<file path="config.mk">
export PLATFORM = asap7
export DESIGN_NAME = sipo_frame_receiver
export DESIGN_NICKNAME = d
export VERILOG_FILES = /design/src/rtl/sipo_frame_receiver.sv
export SDC_FILE = /design/constraint.sdc
export NUM_CORES = 1
export LEC_CHECK = 0
export ABC_AREA = 1
export BUFFER_PORTS_ARGS = -buffer_cell BUFx2_ASAP7_75t_R
export CAP_MARGIN = 20
export CORE_MARGIN = 1.5
export CORE_UTILIZATION = 55
export CORNER = BC
export CTS_CLUSTER_SIZE = 8
export DETAILED_ROUTE_END_ITERATION = 10
export PLACE_DENSITY = 0.82
export SETUP_SLACK_MARGIN = 40.0
export SLEW_MARGIN = 0
export SYNTH_ARGS = -nofsm -noshare
export SYNTH_HDL_FRONTEND = slang
export SYNTH_SLANG_ARGS = --single-unit
export TNS_END_PERCENT = 5
</file>
<file path="constraint.sdc">
# times in ps, capacitances in fF
create_clock -name clk -period 150 [get_ports clk]
set_input_delay 15 -clock clk [delete_from_list [all_inputs] [get_ports clk]]
set_output_delay 15 -clock clk [all_outputs]
set_load 10 [all_outputs]
</file>
<file path="src/rtl/sipo_frame_receiver.sv">
// -----------------------------------------------------------------------------
// sipo_frame_receiver
//
// Serial-in, parallel-out word assembler placed directly downstream of the
// PISO shift register. Bits are sampled on the shift strobe, MSB first, and
// packed into WIDTH-bit words. Each completed word is presented on a
// registered output slot with a valid/ready handshake. A word that completes
// while the slot still holds an unconsumed word is dropped and the sticky
// overrun flag is raised.
//
// Ports
//   clk         in   1      rising-edge clock
//   reset_n     in   1      asynchronous active-low reset, clears all state
//   shift       in   1      bit strobe, serial_in sampled when high
//   serial_in   in   1      serial data, first bit of a word is the MSB
//   clear       in   1      synchronous realign: drop partial word, clear overrun
//   data_out    out  WIDTH  last completed word, stable while data_valid=1
//   data_valid  out  1      data_out holds an unconsumed word
//   data_ready  in   1      consumer accepts when data_valid && data_ready
//   bit_count   out  clog2(WIDTH)  bits collected in the current partial word
//   overrun     out  1      sticky, a completed word was dropped
// -----------------------------------------------------------------------------
module sipo_frame_receiver #(
    parameter int WIDTH = 8
) (
    input  logic                     clk,
    input  logic                     reset_n,
    input  logic                     shift,
    input  logic                     serial_in,
    input  logic                     clear,
    output logic [WIDTH-1:0]         data_out,
    output logic                     data_valid,
    input  logic                     data_ready,
    output logic [$clog2(WIDTH)-1:0] bit_count,
    output logic                     overrun
);

    localparam int CW = $clog2(WIDTH);
    localparam logic [CW-1:0] LAST_CNT = CW'(WIDTH - 1);

    // Only the first WIDTH-1 bits of a word need storage: the final bit is
    // taken straight from serial_in on the completing edge.
    logic [WIDTH-2:0] partial_q, partial_d;
    logic [CW-1:0]    bit_count_q, bit_count_d;
    logic [WIDTH-1:0] data_out_q, data_out_d;
    logic             data_valid_q, data_valid_d;
    logic             overrun_q, overrun_d;

    logic             in_last;
    logic             word_done;
    logic             consume;
    logic             slot_free;
    logic [WIDTH-1:0] completed_word;

    always_comb begin
        in_last        = (bit_count_q == LAST_CNT);
        completed_word = {partial_q, serial_in};
        word_done      = shift && !clear && in_last;
        consume        = data_valid_q && data_ready;
        slot_free      = !data_valid_q || consume;

        partial_d    = partial_q;
        bit_count_d  = bit_count_q;
        data_out_d   = data_out_q;
        data_valid_d = data_valid_q;
        overrun_d    = overrun_q;

        // Assembly side: clear has priority over any bit presented this cycle.
        if (clear) begin
            partial_d   = '0;
            bit_count_d = '0;
            overrun_d   = 1'b0;
        end else if (shift) begin
            if (in_last) begin
                partial_d   = '0;
                bit_count_d = '0;
            end else begin
                partial_d   = completed_word[WIDTH-2:0];
                bit_count_d = bit_count_q + CW'(1);
            end
        end

        // Output slot: a consume frees the slot, and a word completing on the
        // same edge refills it, so valid stays high across back-to-back words.
        if (consume) begin
            data_valid_d = 1'b0;
        end
        if (word_done) begin
            if (slot_free) begin
                data_out_d   = completed_word;
                data_valid_d = 1'b1;
            end else begin
                overrun_d = 1'b1;
            end
        end
    end

    always_ff @(posedge clk or negedge reset_n) begin
        if (!reset_n) begin
            partial_q    <= '0;
            bit_count_q  <= '0;
            data_out_q   <= '0;
            data_valid_q <= 1'b0;
            overrun_q    <= 1'b0;
        end else begin
            partial_q    <= partial_d;
            bit_count_q  <= bit_count_d;
            data_out_q   <= data_out_d;
            data_valid_q <= data_valid_d;
            overrun_q    <= overrun_d;
        end
    end

    assign data_out   = data_out_q;
    assign data_valid = data_valid_q;
    assign bit_count  = bit_count_q;
    assign overrun    = overrun_q;

endmodule

</file>
==> results.toml <==
[sta]
rsz0062_at_grt = "true"
final-hold-violation-count = 0
clock.fmax_mhz = 6661
layout_setup_ws_ps = -0.1210
period_share_pct = 100.1
relSlewSlack_pct = 80.08
hold_slack_ps = 2.980
setup_tns_ps = -0.1508
setup_viol = 2
drv_slew = 0
fin_skew_ps = 3.790
max_slew.worst_pin.slew_ps = 63.75
min_period_ps = 150.1

[cells_and_area]
fillers = 106
layout_common_cells = "DFFASRHQNx1 (20), TIEHIx1 (20), BUFx6f (14), BUFx2 (13), INVx1 (12)"
final_cells = 184
finish.utilization_pct = 82.99
final_nets = 155
syn_to_final_growth_pct = 38.55
final_cell_area_sq_um = 20.91
n_antenna_cell = 0
drive_above_1_share_pct = 38.51

[power_and_ir_drop]
total_leakage_power_nw = 11.18
ir_drop_uv = 6745
p_total_uw = 299.1
p_per_area_nw_per_um2 = 14310

[logic_synthesis]
netlist_area_sq_um = 15.09
yosysUniqueCellTypes = 18
yosysSeqAreaShare_pct = 50.24
synthCells = 96
syn_avg_cell_area_sq_um = 0.1572
synth_warnings = 1
ys_ff_latch = 20

[detailed_routing]
first_pass_iters = 2
wl_microns = 254
wl_m3_microns = 123
dr.first_iter.drc_count = 17
drc_errors = 0
vias = 1011
detail_route.vias_per_cell = 5.495
wl_m4_microns = 29
ant_nets = 0
wire_per_inst_microns = 1.380
wl_m2_microns = 91

[worst_setup_path]
critPathArrivalTime_ps = 172
crit_fanout = 8
cp.required_ps = 172
critPathLaunchType = "flip-flop"
endpoint_kind = "flip-flop"
reg2reg_depth = 6
critPathKind = "flip-flop to flip-flop"

[placement]
dp_hpwl_microns = 183.3
place_area_sq_um = 18.55
port_buffers = 18
dp_slack_ps = 7.533
finalWeightedCongestion = 0.4996
dp_cells = 172

[clocking]
htreeDepth = 1
cts.sinks = 20
cts_root_buf = "BUFx2"
path_clk_slew_ps = 24
clock_path_buffers = 2
cts_tree = "done"
cts-buffers-inserted = 3
worstSkewPairLatency_ps = 35

[global_route]
grt_use_total_pct = 4.984
grt_max_degree = 21
grt_pass1_vias = 971
grt.overflow.total = 0
grt_pass1_wl_microns = 448

[outcome]
outcome = "finished, violations left"
violations = "negative setup slack"

[job]
maxCapViolations = 0

[floorplan]
start_util_pct = 59.90
die_y_microns = 8.238
dieArea_sq_um = 67.86
io_pins = 19
rows = 18
die_w_microns = 8.238
core_area_sq_um = 25.19

[worst_hold_path]
hold_depth = 4
hp-class = "primary input to flip-flop"
-- worst max-delay path, stage by stage, from the launching register on --
cell         delay (ps)
DFFASRHQNx1          46
BUFx3                17
NOR2x2               14
NAND2x2              13
NOR2x2               23
NAND3x1              13
NAND2x1               9
-- timing repair --
action,in CTS,in global routing
endpoints found under the hold margin,23,1
pin swaps,19,10
hold buffers,4,1
resized for setup,50,3
setup buffers,2,1
setup endpoints to repair,32,33
-- area by class of cell --
cell class                 instances  area [sq um]  area share [%]
clock buffer                       4        0.3937           1.883
timing repair buffer              29         3.383           16.18
multi-input combinational         48         6.065           29.01
tap                               36         1.050           5.021
tie                               20        0.8748           4.184
sequential                        20         7.582           36.26
inverter                          27         1.560           7.462
-- power by group --
| part | internal [mW] | total, mW | switching, mW |
|---|---|---|---|
| Combinational | 0.0221 | 0.0595 | 0.0374 |
| Clock | 0.0571 | 0.119 | 0.0618 |
| Sequential | 0.117 | 0.121 | 0.00382 |
-- cell usage after synthesis (all sizes together) --
| cell | instances | area (sq um) |
|---|---|---|
| AND2 | 2 | 0.1750 |
| AO21 | 3 | 0.2624 |
| AO32 | 1 | 0.1166 |
| DFFASRHQN | 20 | 7.582 |
| INV | 27 | 1.400 |
| NAND2 | 12 | 1.166 |
| NAND3 | 9 | 1.575 |
| NOR2 | 5 | 0.6707 |
| OAI21 | 8 | 0.9331 |
| OAI22 | 8 | 1.166 |
| TIEHI | 1 | 0.04374 |
-- sequential cells by signal, indices dropped and copies added, names as in the netlist --
| register | cells |
|---|---|
| data_out | 8 |
| partial_q | 7 |
| bit_count | 3 |
| data_valid | 1 |
| overrun | 1 |
-- path summary, 6_finish.rpt --
check	startpoint	endpoint	slack (ps)
max in group asynchronous	reset_n	bit_count[1]$_DFFE_PN0P_	127
hold reg to reg	partial_q[6]$_DFFE_PN0P_	partial_q[6]$_DFFE_PN0P_	40
min in group asynchronous	reset_n	data_out[7]$_DFFE_PN0P_	7
hold / removal	serial_in	partial_q[0]$_DFFE_PN0P_	3
setup reg to reg	bit_count[0]$_DFFE_PN0P_	data_out[3]$_DFFE_PN0P_	-0.1
setup / recovery	bit_count[0]$_DFFE_PN0P_	data_out[3]$_DFFE_PN0P_	-0.1
-- routing by layer --
layer,track usage (%),part of all wire [%]
M7,0,0
M6,0,0
M5,1.599,3.9
M4,2.421,11
M3,9.611,48
M2,10.77,36
-- logic make-up after synthesis --
family	synth area share [%]
compound gates	16.43
simple gates	23.77
other cells	0.2899
buf+inv	9.275
flops	50.24
No activity file was read; power rests on OpenSTA's default activity.
